`config.mk`:
```
export PLATFORM = ihp-sg13g2
export DESIGN_NAME = alu_exec_unit_flat
export DESIGN_NICKNAME = d
export VERILOG_FILES = /design/src/rtl/alu_pkg.sv /design/src/rtl/alu_if.sv /design/src/rtl/alu_mul_iter.sv /design/src/rtl/alu_exec_unit.sv /design/src/flat_wrapper.sv
export SDC_FILE = /design/constraint.sdc
export NUM_CORES = 1
export LEC_CHECK = 0
export BUFFER_PORTS_ARGS = -buffer_cell sg13g2_buf_4
export CELL_PAD_IN_SITES_DETAIL_PLACEMENT = 1
export CELL_PAD_IN_SITES_GLOBAL_PLACEMENT = 2
export CORE_AREA = 20 20 308 311
export DETAILED_ROUTE_END_ITERATION = 8
export DIE_AREA = 0 0 328 331
export GPL_TIMING_DRIVEN = 0
export PLACE_DENSITY = 0.9
export SKIP_CTS_REPAIR_TIMING = 1
export SLEW_MARGIN = 15
export SYNTH_ARGS = -nofsm -noshare
export SYNTH_HDL_FRONTEND = slang
export SYNTH_SLANG_ARGS = --single-unit
```
`constraint.sdc`:
```
create_clock -name Clk -period 4.1 [get_ports Clk]
set_clock_uncertainty 0.1 [all_clocks]
set_input_delay 0.41 -clock Clk [delete_from_list [all_inputs] [get_ports Clk]]
set_output_delay 0.41 -clock Clk [all_outputs]
set_load 0.02 [all_outputs]
```
`src/rtl/alu_pkg.sv`:
```
// Shared definitions for the execute-stage ALU: opcodes, FSM states and
// the Zero-flag helper used wherever a result is registered.
package alu_pkg;

   localparam int DATA_W = 32;
   localparam int OP_W   = 5;

   localparam logic [OP_W-1:0] OP_ADD  = 5'd0;
   localparam logic [OP_W-1:0] OP_ADDI = 5'd1;
   localparam logic [OP_W-1:0] OP_SUB  = 5'd2;
   localparam logic [OP_W-1:0] OP_MUL  = 5'd3;
   localparam logic [OP_W-1:0] OP_LW   = 5'd4;
   localparam logic [OP_W-1:0] OP_SW   = 5'd5;
   localparam logic [OP_W-1:0] OP_SB   = 5'd6;
   localparam logic [OP_W-1:0] OP_LH   = 5'd7;
   localparam logic [OP_W-1:0] OP_LB   = 5'd8;
   localparam logic [OP_W-1:0] OP_SH   = 5'd9;
   localparam logic [OP_W-1:0] OP_BGEZ = 5'd10;
   localparam logic [OP_W-1:0] OP_BEQ  = 5'd11;
   localparam logic [OP_W-1:0] OP_BNE  = 5'd12;
   localparam logic [OP_W-1:0] OP_BGTZ = 5'd13;
   localparam logic [OP_W-1:0] OP_BLEZ = 5'd14;
   localparam logic [OP_W-1:0] OP_BLTZ = 5'd15;
   localparam logic [OP_W-1:0] OP_J    = 5'd16;
   localparam logic [OP_W-1:0] OP_JR   = 5'd17;
   localparam logic [OP_W-1:0] OP_JAL  = 5'd18;
   localparam logic [OP_W-1:0] OP_AND  = 5'd19;
   localparam logic [OP_W-1:0] OP_ANDI = 5'd20;
   localparam logic [OP_W-1:0] OP_OR   = 5'd21;
   localparam logic [OP_W-1:0] OP_NOR  = 5'd22;
   localparam logic [OP_W-1:0] OP_XOR  = 5'd23;
   localparam logic [OP_W-1:0] OP_ORI  = 5'd24;
   localparam logic [OP_W-1:0] OP_XORI = 5'd25;
   localparam logic [OP_W-1:0] OP_SLL  = 5'd26;
   localparam logic [OP_W-1:0] OP_SRL  = 5'd27;
   localparam logic [OP_W-1:0] OP_SLT  = 5'd28;
   localparam logic [OP_W-1:0] OP_SLTI = 5'd29;

   // IDLE: single-cycle ops and acceptance; MUL: iterative multiply running
   typedef enum logic {
      IDLE = 1'b0,
      MUL  = 1'b1
   } alu_state_t;

   // Zero flag travels with every registered result
   function automatic logic is_zero(input logic [DATA_W-1:0] value);
      return (value == '0);
   endfunction

endpackage

```
`src/rtl/alu_if.sv`:
```
// Request/response bundle between an operation requester (master) and the
// ALU responder (slave).
//
// Handshake: a request transfers on a rising edge where InValid && InReady;
// a result transfers on a rising edge where OutValid && OutReady. While
// OutValid is high and OutReady low, ALUResult/Zero/OutValid hold steady.
// A result may drain and a new request be accepted on the same edge.
interface alu_if;
   import alu_pkg::*;

   logic              InValid;
   logic              InReady;
   logic [OP_W-1:0]   ALUControl;
   logic [DATA_W-1:0] A;
   logic [DATA_W-1:0] B;
   logic              OutValid;
   logic              OutReady;
   logic [DATA_W-1:0] ALUResult;
   logic              Zero;
   logic              Busy;

   modport master (
      output InValid, ALUControl, A, B, OutReady,
      input  InReady, OutValid, ALUResult, Zero, Busy
   );

   modport slave (
      input  InValid, ALUControl, A, B, OutReady,
      output InReady, OutValid, ALUResult, Zero, Busy
   );

endinterface

```
`src/rtl/alu_mul_iter.sv`:
```
// Iterative shift-add multiplier: one partial product per clock, low WIDTH
// bits of the product only. The final iteration's sum is presented
// combinationally on product while done is high, so the caller can load it
// on the same edge that would have performed that last iteration.
module alu_mul_iter #(
   parameter int WIDTH      = 32,
   parameter int MUL_CYCLES = 32
) (
   input  logic             clk,
   input  logic             rst,
   input  logic             start,
   input  logic             stall,
   input  logic [WIDTH-1:0] a,
   input  logic [WIDTH-1:0] b,
   output logic             done,
   output logic [WIDTH-1:0] product
);

   localparam int CNT_W = $clog2(MUL_CYCLES);

   logic             active;
   logic [CNT_W-1:0] cnt;
   logic [WIDTH-1:0] mcand;
   logic [WIDTH-1:0] mplier;
   logic [WIDTH-1:0] acc;
   logic [WIDTH-1:0] acc_next;

   assign acc_next = mplier[0] ? (acc + mcand) : acc;
   assign done     = active && (cnt == CNT_W'(MUL_CYCLES - 1));
   assign product  = acc_next;

   // Load operands on start, then step once per cycle; the last step waits
   // (everything frozen) while the caller's output slot is occupied.
   always_ff @(posedge clk or posedge rst) begin
      if (rst) begin
         active <= 1'b0;
         cnt    <= '0;
         mcand  <= '0;
         mplier <= '0;
         acc    <= '0;
      end else if (start) begin
         active <= 1'b1;
         cnt    <= '0;
         mcand  <= a;
         mplier <= b;
         acc    <= '0;
      end else if (active && !(done && stall)) begin
         acc    <= acc_next;
         mcand  <= mcand << 1;
         mplier <= mplier >> 1;
         if (done) begin
            active <= 1'b0;
            cnt    <= '0;
         end else begin
            cnt <= cnt + CNT_W'(1);
         end
      end
   end

endmodule

```
`src/rtl/alu_exec_unit.sv`:
```
// Handshaked execute-stage ALU. Single-cycle ops register their result on
// the accept edge; multiply hands off to the iterative engine and the FSM
// waits in MUL until the product can be loaded into the output slot.
module alu_exec_unit
   import alu_pkg::*;
#(
   parameter int WIDTH      = 32,
   parameter int MUL_CYCLES = 32
) (
   input  logic       Clk,
   input  logic       Reset,
   alu_if.slave       bus,
   output alu_state_t dbg_state
);

   alu_state_t        state;
   logic              out_valid_q;
   logic [WIDTH-1:0]  result_q;
   logic              zero_q;
   logic              busy_q;

   logic              slot_free;
   logic              accept;
   logic              drain;
   logic              mul_start;
   logic              mul_done;
   logic [WIDTH-1:0]  mul_product;
   logic [WIDTH-1:0]  op_result;
   logic signed [WIDTH-1:0] sa;
   logic signed [WIDTH-1:0] sb;

   // The output slot can take a new value if it is empty or draining now
   assign slot_free  = !out_valid_q || bus.OutReady;
   assign bus.InReady = (state == IDLE) && slot_free;
   assign accept     = bus.InValid && bus.InReady;
   assign drain      = out_valid_q && bus.OutReady;
   assign mul_start  = accept && (bus.ALUControl == OP_MUL);

   assign sa = bus.A;
   assign sb = bus.B;

   // Combinational result for every single-cycle opcode
   always_comb begin
      op_result = '0;
      case (bus.ALUControl)
         OP_ADD, OP_ADDI, OP_LW, OP_SW,
         OP_SB, OP_LH, OP_LB, OP_SH:   op_result = bus.A + bus.B;
         OP_SUB:                       op_result = bus.A - bus.B;
         OP_MUL:                       op_result = '0;
         OP_BGEZ:                      op_result[0] = (sa >= 0);
         OP_BEQ:                       op_result[0] = (bus.A == bus.B);
         OP_BNE:                       op_result[0] = (bus.A != bus.B);
         OP_BGTZ:                      op_result[0] = (sa > 0);
         OP_BLEZ:                      op_result[0] = (sa <= 0);
         OP_BLTZ:                      op_result[0] = (sa < 0);
         OP_J, OP_JR, OP_JAL:          op_result = bus.A;
         OP_AND, OP_ANDI:              op_result = bus.A & bus.B;
         OP_OR, OP_ORI:                op_result = bus.A | bus.B;
         OP_NOR:                       op_result = ~(bus.A | bus.B);
         OP_XOR, OP_XORI:              op_result = bus.A ^ bus.B;
         OP_SLL:                       op_result = bus.A << bus.B[4:0];
         OP_SRL:                       op_result = bus.A >> bus.B[4:0];
         OP_SLT, OP_SLTI:              op_result[0] = (sa < sb);
         default:                      op_result = '0;
      endcase
   end

   alu_mul_iter #(
      .WIDTH      (WIDTH),
      .MUL_CYCLES (MUL_CYCLES)
   ) u_mul (
      .clk     (Clk),
      .rst     (Reset),
      .start   (mul_start),
      .stall   (!slot_free),
      .a       (bus.A),
      .b       (bus.B),
      .done    (mul_done),
      .product (mul_product)
   );

   // Control FSM owning the output register, Zero and Busy
   always_ff @(posedge Clk or posedge Reset) begin
      if (Reset) begin
         state       <= IDLE;
         out_valid_q <= 1'b0;
         result_q    <= '0;
         zero_q      <= 1'b1;
         busy_q      <= 1'b0;
      end else begin
         case (state)
            IDLE: begin
               if (drain) begin
                  out_valid_q <= 1'b0;
               end
               if (accept) begin
                  if (bus.ALUControl == OP_MUL) begin
                     state  <= MUL;
                     busy_q <= 1'b1;
                  end else begin
                     out_valid_q <= 1'b1;
                     result_q    <= op_result;
                     zero_q      <= is_zero(op_result);
                  end
               end
            end
            MUL: begin
               if (mul_done && slot_free) begin
                  state       <= IDLE;
                  busy_q      <= 1'b0;
                  out_valid_q <= 1'b1;
                  result_q    <= mul_product;
                  zero_q      <= is_zero(mul_product);
               end else if (drain) begin
                  out_valid_q <= 1'b0;
               end
            end
            default: begin
               state <= IDLE;
            end
         endcase
      end
   end

   assign bus.OutValid  = out_valid_q;
   assign bus.ALUResult = result_q;
   assign bus.Zero      = zero_q;
   assign bus.Busy      = busy_q;
   assign dbg_state     = state;

endmodule
```
`src/flat_wrapper.sv`:
```
// flat-port wrapper written by rule: the top's interface ports become plain ports
module alu_exec_unit_flat import alu_pkg::*;
#(
   parameter int WIDTH      = 32,
   parameter int MUL_CYCLES = 32
)
  (Clk, Reset, dbg_state, bus_InValid, bus_ALUControl, bus_A, bus_B, bus_OutReady, bus_InReady, bus_OutValid, bus_ALUResult, bus_Zero, bus_Busy);
  alu_if bus_i ();
  input  logic Clk;
  input  logic Reset;
  output alu_state_t dbg_state;
  input wire logic [$bits(bus_i.InValid)-1:0] bus_InValid;
  input wire logic [$bits(bus_i.ALUControl)-1:0] bus_ALUControl;
  input wire logic [$bits(bus_i.A)-1:0] bus_A;
  input wire logic [$bits(bus_i.B)-1:0] bus_B;
  input wire logic [$bits(bus_i.OutReady)-1:0] bus_OutReady;
  output wire logic [$bits(bus_i.InReady)-1:0] bus_InReady;
  output wire logic [$bits(bus_i.OutValid)-1:0] bus_OutValid;
  output wire logic [$bits(bus_i.ALUResult)-1:0] bus_ALUResult;
  output wire logic [$bits(bus_i.Zero)-1:0] bus_Zero;
  output wire logic [$bits(bus_i.Busy)-1:0] bus_Busy;
  assign bus_i.InValid = bus_InValid;
  assign bus_i.ALUControl = bus_ALUControl;
  assign bus_i.A = bus_A;
  assign bus_i.B = bus_B;
  assign bus_i.OutReady = bus_OutReady;
  assign bus_InReady = bus_i.InReady;
  assign bus_OutValid = bus_i.OutValid;
  assign bus_ALUResult = bus_i.ALUResult;
  assign bus_Zero = bus_i.Zero;
  assign bus_Busy = bus_i.Busy;
  alu_exec_unit #(.WIDTH(WIDTH), .MUL_CYCLES(MUL_CYCLES)) u_core (.Clk(Clk), .Reset(Reset), .bus(bus_i), .dbg_state(dbg_state));
endmodule
```
`ihp-sg13g2_excerpts/config.mk`:
```
# From ihp-sg13g2/config.mk (excerpt)
# The design's config.mk overrides what is set with ?=.
export DONT_USE_CELLS += \
sg13g2_lgcp_1 \
sg13g2_sighold \
sg13g2_slgcp_1 \
sg13g2_dfrbp_2
export MIN_ROUTING_LAYER    ?= Metal2
export MAX_ROUTING_LAYER    ?= Metal5
```
`ihp-sg13g2_excerpts/tech.lef`:
```
# From ihp-sg13g2/lef/sg13g2_tech.lef (excerpt)
LAYER Metal2
  TYPE ROUTING ;
  DIRECTION VERTICAL ;
  PITCH 0.48 ;
  WIDTH 0.20 ;
END Metal2
LAYER Metal3
  TYPE ROUTING ;
  DIRECTION HORIZONTAL ;
  PITCH 0.42 ;
  WIDTH 0.20 ;
END Metal3
LAYER Metal4
  TYPE ROUTING ;
  DIRECTION VERTICAL ;
  PITCH 0.48 ;
  WIDTH 0.20 ;
END Metal4
LAYER Metal5
  TYPE ROUTING ;
  DIRECTION HORIZONTAL ;
  PITCH 0.42 ;
  WIDTH 0.20 ;
END Metal5
# From ihp-sg13g2/lef/sg13g2_stdcell.lef (excerpt)
SITE CoreSite
  CLASS CORE ;
  SIZE 0.48 BY 3.78 ;
END CoreSite
```
`ihp-sg13g2_excerpts/setRC.tcl`:
```
# From ihp-sg13g2/setRC.tcl (excerpt)
# Resistance in kohm and capacitance in pF, per um of wire. Final timing uses extracted values instead.
set_layer_rc -layer Metal2 -resistance 2.53519E-03 -capacitance 1.69121E-04
set_layer_rc -layer Metal3 -resistance 1.54329E-03 -capacitance 1.82832E-04
set_layer_rc -layer Metal4 -resistance 6.31424E-04 -capacitance 1.66454E-04
set_layer_rc -layer Metal5 -resistance 6.84051E-04 -capacitance 8.57431E-05
set_wire_rc -signal -resistance 2.07259E-03 -capacitance 1.73072E-04
set_wire_rc -clock -resistance 2.48603E-03 -capacitance 1.44812E-04
```
`ihp-sg13g2_excerpts/cells.lib`:
```
/* An excerpt, not the whole library; the values are those that the flow read. Cells: for some kinds
   of gate, the type with the most instances after synthesis. Some cells of the worst setup path
   after layout are included. Delay tables are given for some arcs of that path, cut to the rows and
   columns near its slews and loads. Of an arc's conditions, only those that set its delay on the
   path are kept. The other tables are samples, cut to their first index points. Everything else is
   left out. */
/* ihp-sg13g2/lib/sg13g2_stdcell_typ_1p20V_25C.lib */
library (sg13g2_stdcell_typ_1p20V_25C) {
  delay_model : table_lookup;
  capacitive_load_unit (1,pf);
  leakage_power_unit : "1pW";
  time_unit : "1ns";
  voltage_unit : "1V";
  nom_temperature : 25;
  nom_voltage : 1.2;
  operating_conditions (sg13g2_stdcell_typ_1p20V_25C) {
    process : 1;
    temperature : 25;
    voltage : 1.2;
  }
  power_lut_template (POWER_7x7ds1) {
    variable_1 : input_transition_time;
    variable_2 : total_output_net_capacitance;
  }
  lu_table_template (TIMING_DELAY_7x7ds1) {
    variable_1 : input_net_transition;
    variable_2 : total_output_net_capacitance;
  }
  cell (sg13g2_a21oi_2) {
    area : 14.5152;
    pin (Y) {
      direction : "output";
      function : "!((A1*A2)+B1)";
      timing () {
        related_pin : "B1";
        timing_sense : negative_unate;
        timing_type : combinational;
        when : "(A1 * !A2)";
        cell_fall (TIMING_DELAY_7x7ds1) {
          index_1 ("0.0966, 0.174");
          index_2 ("0.001, 0.0468");
          values ( \
            "0.0394624, 0.119988", \
            "0.0497939, 0.154382" \
          );
        }
      }
    }
    pin (A1) {
      direction : "input";
      capacitance : 0.00581304;
    }
    pin (A2) {
      direction : "input";
      capacitance : 0.00608028;
    }
    pin (B1) {
      direction : "input";
      capacitance : 0.00564011;
    }
  }
  cell (sg13g2_buf_1) {
    area : 7.2576;
    cell_leakage_power : 110.317;
    pin (X) {
      direction : "output";
      function : "A";
    }
    pin (A) {
      direction : "input";
      capacitance : 0.00226339;
    }
  }
  cell (sg13g2_buf_4) {
    area : 14.5152;
    pin (X) {
      direction : "output";
      function : "A";
      timing () {
        related_pin : "A";
        timing_sense : positive_unate;
        timing_type : combinational;
        cell_rise (TIMING_DELAY_7x7ds1) {
          index_1 ("0.0186, 0.0966, 0.174, 0.3294, 0.6408");
          index_2 ("0.001, 0.0936, 0.156");
          values ( \
            "0.0708627, 0.146472, 0.190494", \
            "0.112562, 0.189354, 0.233147", \
            "0.142069, 0.221334, 0.264958", \
            "0.186016, 0.270647, 0.313167", \
            "0.250398, 0.343617, 0.387176" \
          );
        }
      }
    }
    pin (A) {
      direction : "input";
      capacitance : 0.00370215;
    }
  }
  cell (sg13g2_nand2_1) {
    area : 7.2576;
    cell_leakage_power : 81.2456;
    pin (Y) {
      direction : "output";
      function : "!(A*B)";
      internal_power () {
        related_pin : "B";
        rise_power (POWER_7x7ds1) {
          index_1 ("0.0186, 0.0966, 0.174");
          index_2 ("0.001, 0.0234, 0.039");
          values ( \
            "0.00191815, 0.00206323, 0.00203896", \
            "0.00176814, 0.00192937, 0.00193448", \
            "0.00188254, 0.00186873, 0.00190522" \
          );
        }
      }
    }
    pin (A) {
      direction : "input";
      capacitance : 0.00288593;
    }
    pin (B) {
      direction : "input";
      capacitance : 0.00297812;
    }
  }
  cell (sg13g2_nor2_1) {
    area : 7.2576;
    cell_leakage_power : 82.9235;
    pin (Y) {
      direction : "output";
      function : "!(A+B)";
    }
    pin (A) {
      direction : "input";
      capacitance : 0.00304068;
    }
    pin (B) {
      direction : "input";
      capacitance : 0.00291906;
    }
  }
  cell (sg13g2_nor4_2) {
    area : 21.7728;
    pin (Y) {
      direction : "output";
      function : "!(A+B+C+D)";
      timing () {
        related_pin : "B";
        timing_sense : negative_unate;
        timing_type : combinational;
        cell_rise (TIMING_DELAY_7x7ds1) {
          index_1 ("0.0966, 0.174");
          index_2 ("0.001, 0.0468");
          values ( \
            "0.131772, 0.407908", \
            "0.148284, 0.429142" \
          );
        }
      }
    }
    pin (A) {
      direction : "input";
      capacitance : 0.00575888;
    }
    pin (B) {
      direction : "input";
      capacitance : 0.00571716;
    }
    pin (C) {
      direction : "input";
      capacitance : 0.00567206;
    }
    pin (D) {
      direction : "input";
      capacitance : 0.00553397;
    }
  }
  cell (sg13g2_o21ai_1) {
    area : 9.072;
    cell_leakage_power : 126.64;
    pin (Y) {
      direction : "output";
      function : "!((A1+A2)*B1)";
      timing () {
        related_pin : "A1";
        timing_sense : negative_unate;
        timing_type : combinational;
        cell_rise (TIMING_DELAY_7x7ds1) {
          index_1 ("0.174, 0.3294");
          index_2 ("0.001, 0.0234");
          values ( \
            "0.113884, 0.283765", \
            "0.14018, 0.334521" \
          );
        }
      }
      internal_power () {
        related_pin : "B1";
        rise_power (POWER_7x7ds1) {
          index_1 ("0.0186, 0.0966");
          index_2 ("0.001, 0.0234");
          values ( \
            "0.00172614, 0.00224959", \
            "0.00156982, 0.00200902" \
          );
        }
      }
    }
    pin (A1) {
      direction : "input";
      capacitance : 0.00337155;
    }
    pin (A2) {
      direction : "input";
      capacitance : 0.0033406;
    }
    pin (B1) {
      direction : "input";
      capacitance : 0.00320963;
    }
  }
  cell (sg13g2_xor2_1) {
    area : 14.5152;
    pin (X) {
      direction : "output";
      function : "(A^B)";
      timing () {
        related_pin : "A";
        timing_sense : positive_unate;
        timing_type : combinational;
        when : "!B";
        cell_rise (TIMING_DELAY_7x7ds1) {
          index_1 ("0.174, 0.3294, 0.6408");
          index_2 ("0.0234, 0.039, 0.0648");
          values ( \
            "0.266107, 0.356604, 0.505868", \
            "0.302101, 0.392365, 0.541445", \
            "0.356297, 0.446345, 0.594935" \
          );
        }
      }
    }
    pin (A) {
      direction : "input";
      capacitance : 0.00574527;
    }
    pin (B) {
      direction : "input";
      capacitance : 0.00513561;
    }
  }
}
```
* Use of the excerpt's cells after synthesis
** Instances and area
- nand2_1 :: number 288, area 2090.2 um^2
- nor2_1 :: number 269, area 1952.3 um^2
- o21ai_1 :: number 263, area 2385.9 um^2
- buf_1 :: number 241, area 1749.1 um^2
- xor2_1 :: number 49, area 711.2 um^2
- buf_4 :: number 31, area 450.0 um^2
- nor4_2 :: number 7, area 152.4 um^2
- a21oi_2 :: number 6, area 87.1 um^2
- other types (32) :: number 1457, area 23164.1 um^2
- all cells :: number 2611, area 32742.3 um^2

* Cell delays on the worst setup path of the routed design
Loads are pin plus wire capacitance. Wire resistance can move a delay away from a plain table lookup.
** Start of the path
- Kind :: input-to-reg
- Arrival at the input port :: 0.4100 ns
** Arc by arc
- buf_8 :: pins A->X, transitions rise->rise, wire delay to the input 0.0001 ns, input transition 0.0002 ns, fanout 7, load 0.0584 pF, cell delay 0.0684 ns, output arrival 0.4785 ns
- buf_4 :: pins A->X, transitions rise->rise, wire delay to the input 0.0023 ns, input transition 0.0404 ns, fanout 3, load 0.0211 pF, cell delay 0.0989 ns, output arrival 0.5797 ns
- buf_1 :: pins A->X, transitions rise->rise, wire delay to the input 0.0002 ns, input transition 0.0377 ns, fanout 8, load 0.0540 pF, cell delay 0.2086 ns, output arrival 0.7885 ns
- buf_4 :: pins A->X, transitions rise->rise, wire delay to the input 0.0006 ns, input transition 0.2243 ns, fanout 3, load 0.0295 pF, cell delay 0.1811 ns, output arrival 0.9701 ns
- buf_4 :: pins A->X, transitions rise->rise, wire delay to the input 0.0006 ns, input transition 0.0527 ns, fanout 3, load 0.0177 pF, cell delay 0.1028 ns, output arrival 1.0735 ns
- buf_1 :: pins A->X, transitions rise->rise, wire delay to the input 0.0001 ns, input transition 0.0353 ns, fanout 8, load 0.0599 pF, cell delay 0.2236 ns, output arrival 1.2973 ns
- xor2_1 :: pins A->X, transitions rise->rise, wire delay to the input 0.0010 ns, input transition 0.2478 ns, fanout 3, load 0.0438 pF, cell delay 0.4004 ns, output arrival 1.6987 ns
- and2_1 :: pins B->X, transitions rise->rise, wire delay to the input 0.0004 ns, input transition 0.3869 ns, fanout 1, load 0.0037 pF, cell delay 0.1699 ns, output arrival 1.8690 ns
- a21oi_1 :: pins A2->Y, transitions rise->fall, wire delay to the input 0.0000 ns, input transition 0.0382 ns, fanout 1, load 0.0050 pF, cell delay 0.0680 ns, output arrival 1.9371 ns
- o21ai_1 :: pins A2->Y, transitions fall->rise, wire delay to the input 0.0000 ns, input transition 0.0791 ns, fanout 1, load 0.0042 pF, cell delay 0.1048 ns, output arrival 2.0419 ns
- nand4_1 :: pins C->Y, transitions rise->fall, wire delay to the input 0.0000 ns, input transition 0.0870 ns, fanout 2, load 0.0256 pF, cell delay 0.3006 ns, output arrival 2.3426 ns
- nor4_1 :: pins A->Y, transitions fall->rise, wire delay to the input 0.0010 ns, input transition 0.3032 ns, fanout 1, load 0.0058 pF, cell delay 0.2369 ns, output arrival 2.5805 ns
- nand4_1 :: pins D->Y, transitions rise->fall, wire delay to the input 0.0000 ns, input transition 0.1674 ns, fanout 1, load 0.0044 pF, cell delay 0.1529 ns, output arrival 2.7335 ns
- or4_1 :: pins C->X, transitions fall->fall, wire delay to the input 0.0000 ns, input transition 0.1402 ns, fanout 1, load 0.0266 pF, cell delay 0.2999 ns, output arrival 3.0334 ns
- nor4_2 :: pins B->Y, transitions fall->rise, wire delay to the input 0.0010 ns, input transition 0.1137 ns, fanout 1, load 0.0133 pF, cell delay 0.2100 ns, output arrival 3.2444 ns
- nand4_1 :: pins B->Y, transitions rise->fall, wire delay to the input 0.0004 ns, input transition 0.1809 ns, fanout 1, load 0.0069 pF, cell delay 0.1686 ns, output arrival 3.4134 ns
- nor4_2 :: pins C->Y, transitions fall->rise, wire delay to the input 0.0000 ns, input transition 0.1245 ns, fanout 1, load 0.0062 pF, cell delay 0.1525 ns, output arrival 3.5659 ns
- nand4_1 :: pins B->Y, transitions rise->fall, wire delay to the input 0.0001 ns, input transition 0.1474 ns, fanout 1, load 0.0208 pF, cell delay 0.2782 ns, output arrival 3.8442 ns
- o21ai_1 :: pins A1->Y, transitions fall->rise, wire delay to the input 0.0007 ns, input transition 0.2730 ns, fanout 1, load 0.0064 pF, cell delay 0.1749 ns, output arrival 4.0198 ns
- a21oi_2 :: pins B1->Y, transitions rise->fall, wire delay to the input 0.0000 ns, input transition 0.1245 ns, fanout 1, load 0.0020 pF, cell delay 0.0452 ns, output arrival 4.0651 ns
** At the end point
- Data arrival time :: 4.0651 ns
- Required time :: 4.1681 ns
- Setup slack :: 0.1030 ns

==> flow_metrics.py <==
metrics = {
    "worst_setup_path": {
        "cp_max_fo": 8,
        "crit_buf_inv": 6,
        "worst-setup-path-type": "in2reg",
        "reg2reg_depth": 20,
        "crit_top_cell": "nand4_1",
        "reg2reg_from": "u_core.u_mul.mcand[2]",
        "worstSetupEndpoint": "u_core.bus.Zero",
        "r2r-end": "u_core.bus.Zero",
        "slowest_stage": "xor2_1",
        "reg2reg_slack_ns": 0.50,
        "critPathLaunch": "bus_B[1]",
        "slowest_delay_ns": 0.40,
        "endpoint_kind": "register",
        "crit_family": "simple AND/OR/NAND/NOR gates",
        "critPathLaunchType": "input port",
        "cp.required_ns": 4.17,
        "critical_path.cell_chain": "buf_8, buf_4, buf_1, buf_4, buf_4, buf_1, xor2_1, and2_1, a21oi_1, o21ai_1, nand4_1, nor4_1, nand4_1, or4_1, nor4_2, nand4_1, nor4_2, nand4_1, o21ai_1, a21oi_2",
        "path_depth": 20,
        "arrival_ns": 4.07,
    },
    "yosys": {
        "synth_area_leaders": "dfrbpq_1 (21%), mux2_1 (7.9%), o21ai_1 (7.3%), mux4_1 (6.4%), nand2_1 (6.4%)",
        "synth_top_area_frac": 0.2065,
        "synth_top_cell_by_area": "dfrbpq_1",
        "syn_area_per_cell_sq_um": 12.54,
        "syn-num-nets": 2684,
        "ys_types": 40,
        "syn_inst": 2611,
        "netlist_area_sq_um": 32740,
        "synth_warnings": 1,
        "seq_area_frac_synth": 0.2065,
        "ys_seq_elements": 138,
    },
    "sta": {
        "drv_fanout": 1,
        "setup_tns_ns": 0,
        "fmax_ghz": 0.2502,
        "hold_viol_final": 0,
        "maxSlewHeadroom": 0.7827,
        "tightest_slew_ns": 0.5449,
        "period_share": 0.9749,
        "setup_viol": 0,
        "min_period_ns": 3.997,
        "drv_slew": 0,
    },
    "clocking": {
        "clock_latency_ns": 0.29,
        "root_buffer": "buf_16",
        "numCtsBuffers": 49,
        "cts_buffer_depth": 3,
        "cts_num_sinks": 138,
        "path_clk_slew_ns": 0.02,
        "htree_levels": 5,
        "cts_tree": "done",
    },
    "global_route": {
        "grt_pass1_vias": 21330,
        "grt_overflow": 0,
        "antenna_found_initial": 0,
        "track_usage": 0.1500,
        "grt_max_degree": 17,
        "grt_pass1_wl_um": 180000,
    },
    "route": {
        "wl_per_cell_um": 43.42,
        "drc": 0,
        "wl_um": 127800,
        "drt_iter0_markers": 2136,
        "drt-vias-per-instance": 7.558,
        "antenna_left": 0,
        "drtPass1Iterations": 5,
        "via_count": 22240,
    },
    "run": {
        "max-cap-violations": 0,
    },
    "finish": {
        "diodes": 0,
        "drive_gt1_frac": 0.09208,
        "finish.instance_area_sq_um": 37440,
        "syn_to_final_growth_pct": 14.34,
        "utilization": 0.4533,
        "multi_input_area_sq_um": 22350,
        "most-common-layout-cells": "buf_1 (449), nand2_1 (288), nor2_1 (269), o21ai_1 (263), a21oi_1 (189)",
        "final-seq-area_sq_um": 6760,
        "final_common_cell": "buf_1",
        "n_fill_cell": 6182,
        "nets": 3008,
    },
    "min_path": {
        "hold_path.class": "reg2reg",
    },
    "power_and_ir_drop": {
        "p_total_uw": 9036,
        "p_per_area_nw_per_um2": 241.4,
        "switching_share": 0.3502,
        "power_frac_seq": 0.305,
        "p_clk_frac": 0.264,
        "switching_power_uw": 3164,
        "combPwrFrac": 0.431,
        "cellLeakagePower_uw": 2.725,
        "p_int_uw": 5869,
        "vdd_ir_drop_max_mv": 5.013,
    },
    "die": {
        "rows": 76,
        "dieArea_sq_um": 108600,
        "tapCellCount": 0,
        "io_pins": 110,
        "design.core.area_sq_um": 82600,
        "die_x_um": 328,
        "die_h_um": 331,
        "initial_core_util": 0.3964,
    },
    "placed_design": {
        "portBuffers": 50,
        "place_area_sq_um": 35020,
        "dp_hpwl_um": 107500,
        "routabilityCongestion": 0.5593,
    },
    "run_status": {
        "outcome": "finished with violations",
        "violations": "fanout limit",
    },
}
[worst min-delay path: stages (launching register included)]
cell and delay [ns]:
dfrbpq_1 0.17, nand2_1 0.04, o21ai_1 0.04
[cells in the mapped netlist (all sizes together)]
| cell | n |
|---|---|
| and2 | 75 |
| or2 | 42 |
| nand2b | 50 |
| or4 | 12 |
| nor2 | 273 |
| o21ai | 263 |
| a21o | 50 |
| inv | 64 |
| nand4 | 49 |
| nand3 | 79 |
| buf | 366 |
| xnor2 | 85 |
| nand3b | 9 |
| xor2 | 49 |
| a221oi | 53 |
| and3 | 11 |
| and4 | 17 |
| a22oi | 58 |
| nand2 | 289 |
| mux4 | 55 |
| nor2b | 46 |
| mux2 | 142 |
| dfrbpq | 138 |
| nor3 | 81 |
| nor4 | 50 |
| or3 | 9 |
| a21oi | 196 |
[state kept, by name (all words and copies together) (netlist names)]
| name | count |
|---|---|
| u_core.bus.ALUResult | 32 |
| u_core.u_mul.acc | 32 |
| u_core.u_mul.mcand | 32 |
| u_core.u_mul.mplier | 32 |
| u_core.u_mul.cnt | 5 |
| u_core.bus.Busy | 1 |
| u_core.bus.OutValid | 1 |
| u_core.bus.Zero | 1 |
| u_core.dbg_state | 1 |
| u_core.u_mul.active | 1 |
[cell families (layout without fill, tap and decap cells)]
kind of cell / Yosys count / count (layout) / share of synthesized area
flip-flops: 138 / 138 / 0.2065
AO/OA/AOI/OAI: 620 / 620 / 0.1903
buffers and inverters: 430 / 762 / 0.1122
multiplexers: 197 / 197 / 0.1427
AND/OR/NAND/NOR: 1092 / 1092 / 0.2890
XOR/XNOR: 134 / 134 / 0.05940
[cell type report]
cell class              instances  share of cell area
plain buffers                 366             0.08873
clock buffers                  49             0.05937
clock inverters                10            0.001454
inverters                      64            0.009402
multi-input cells            2043              0.5970
flip-flops and latches        138              0.1806
repair buffers                273             0.06344
[metal layers]
| layer | vias up | track usage | wire (um) |
|---|---|---|---|
| Metal5 | - | 0.001008 | 733 |
| Metal3 | 1481 | 0.2306 | 55080 |
| Metal4 | 76 | 0.02200 | 14180 |
| Metal1 | 9887 | - | - |
| Metal2 | 10800 | 0.3628 | 57780 |
[worst min-delay path by stage]
stage	from	end	cells after the start
after floorplan	u_core.u_mul.mplier[31]	u_core.u_mul.mplier[31]	2
after global placement	u_core.bus.ALUResult[17]	u_core.bus.ALUResult[17]	2
after detailed placement	u_core.bus.ALUResult[20]	u_core.bus.ALUResult[20]	2
after CTS	bus_B[16]	u_core.u_mul.mplier[16]	3
after global routing	bus_B[16]	u_core.u_mul.mplier[16]	3
final	u_core.bus.ALUResult[20]	u_core.bus.ALUResult[20]	2
[power groups by stage]
stage / logic, uW / registers, uW / clock network, uW
2_1_floorplan: 2450 / 2820 / 0
3_3_place_gp: 3510 / 2770 / 0
3_5_place_dp: 3770 / 2770 / 0
4_1_cts: 3810 / 2760 / 2370
5_1_grt: 4190 / 2790 / 2440
6_report: 3890 / 2760 / 2380
[metrics by stage]
stage                     std cells  hold slack, ns  worst slack, ns
final                          2943          0.1810           0.1030
after global routing           2943          0.1884         -0.02091
after CTS                      2934          0.1803          -0.4201
after detailed placement       2875          0.1814          -0.7390
after global placement         2661          0.1770          -0.2559
after floorplan                2611          0.1712            1.026
Power figures use the tool's default switching activity.
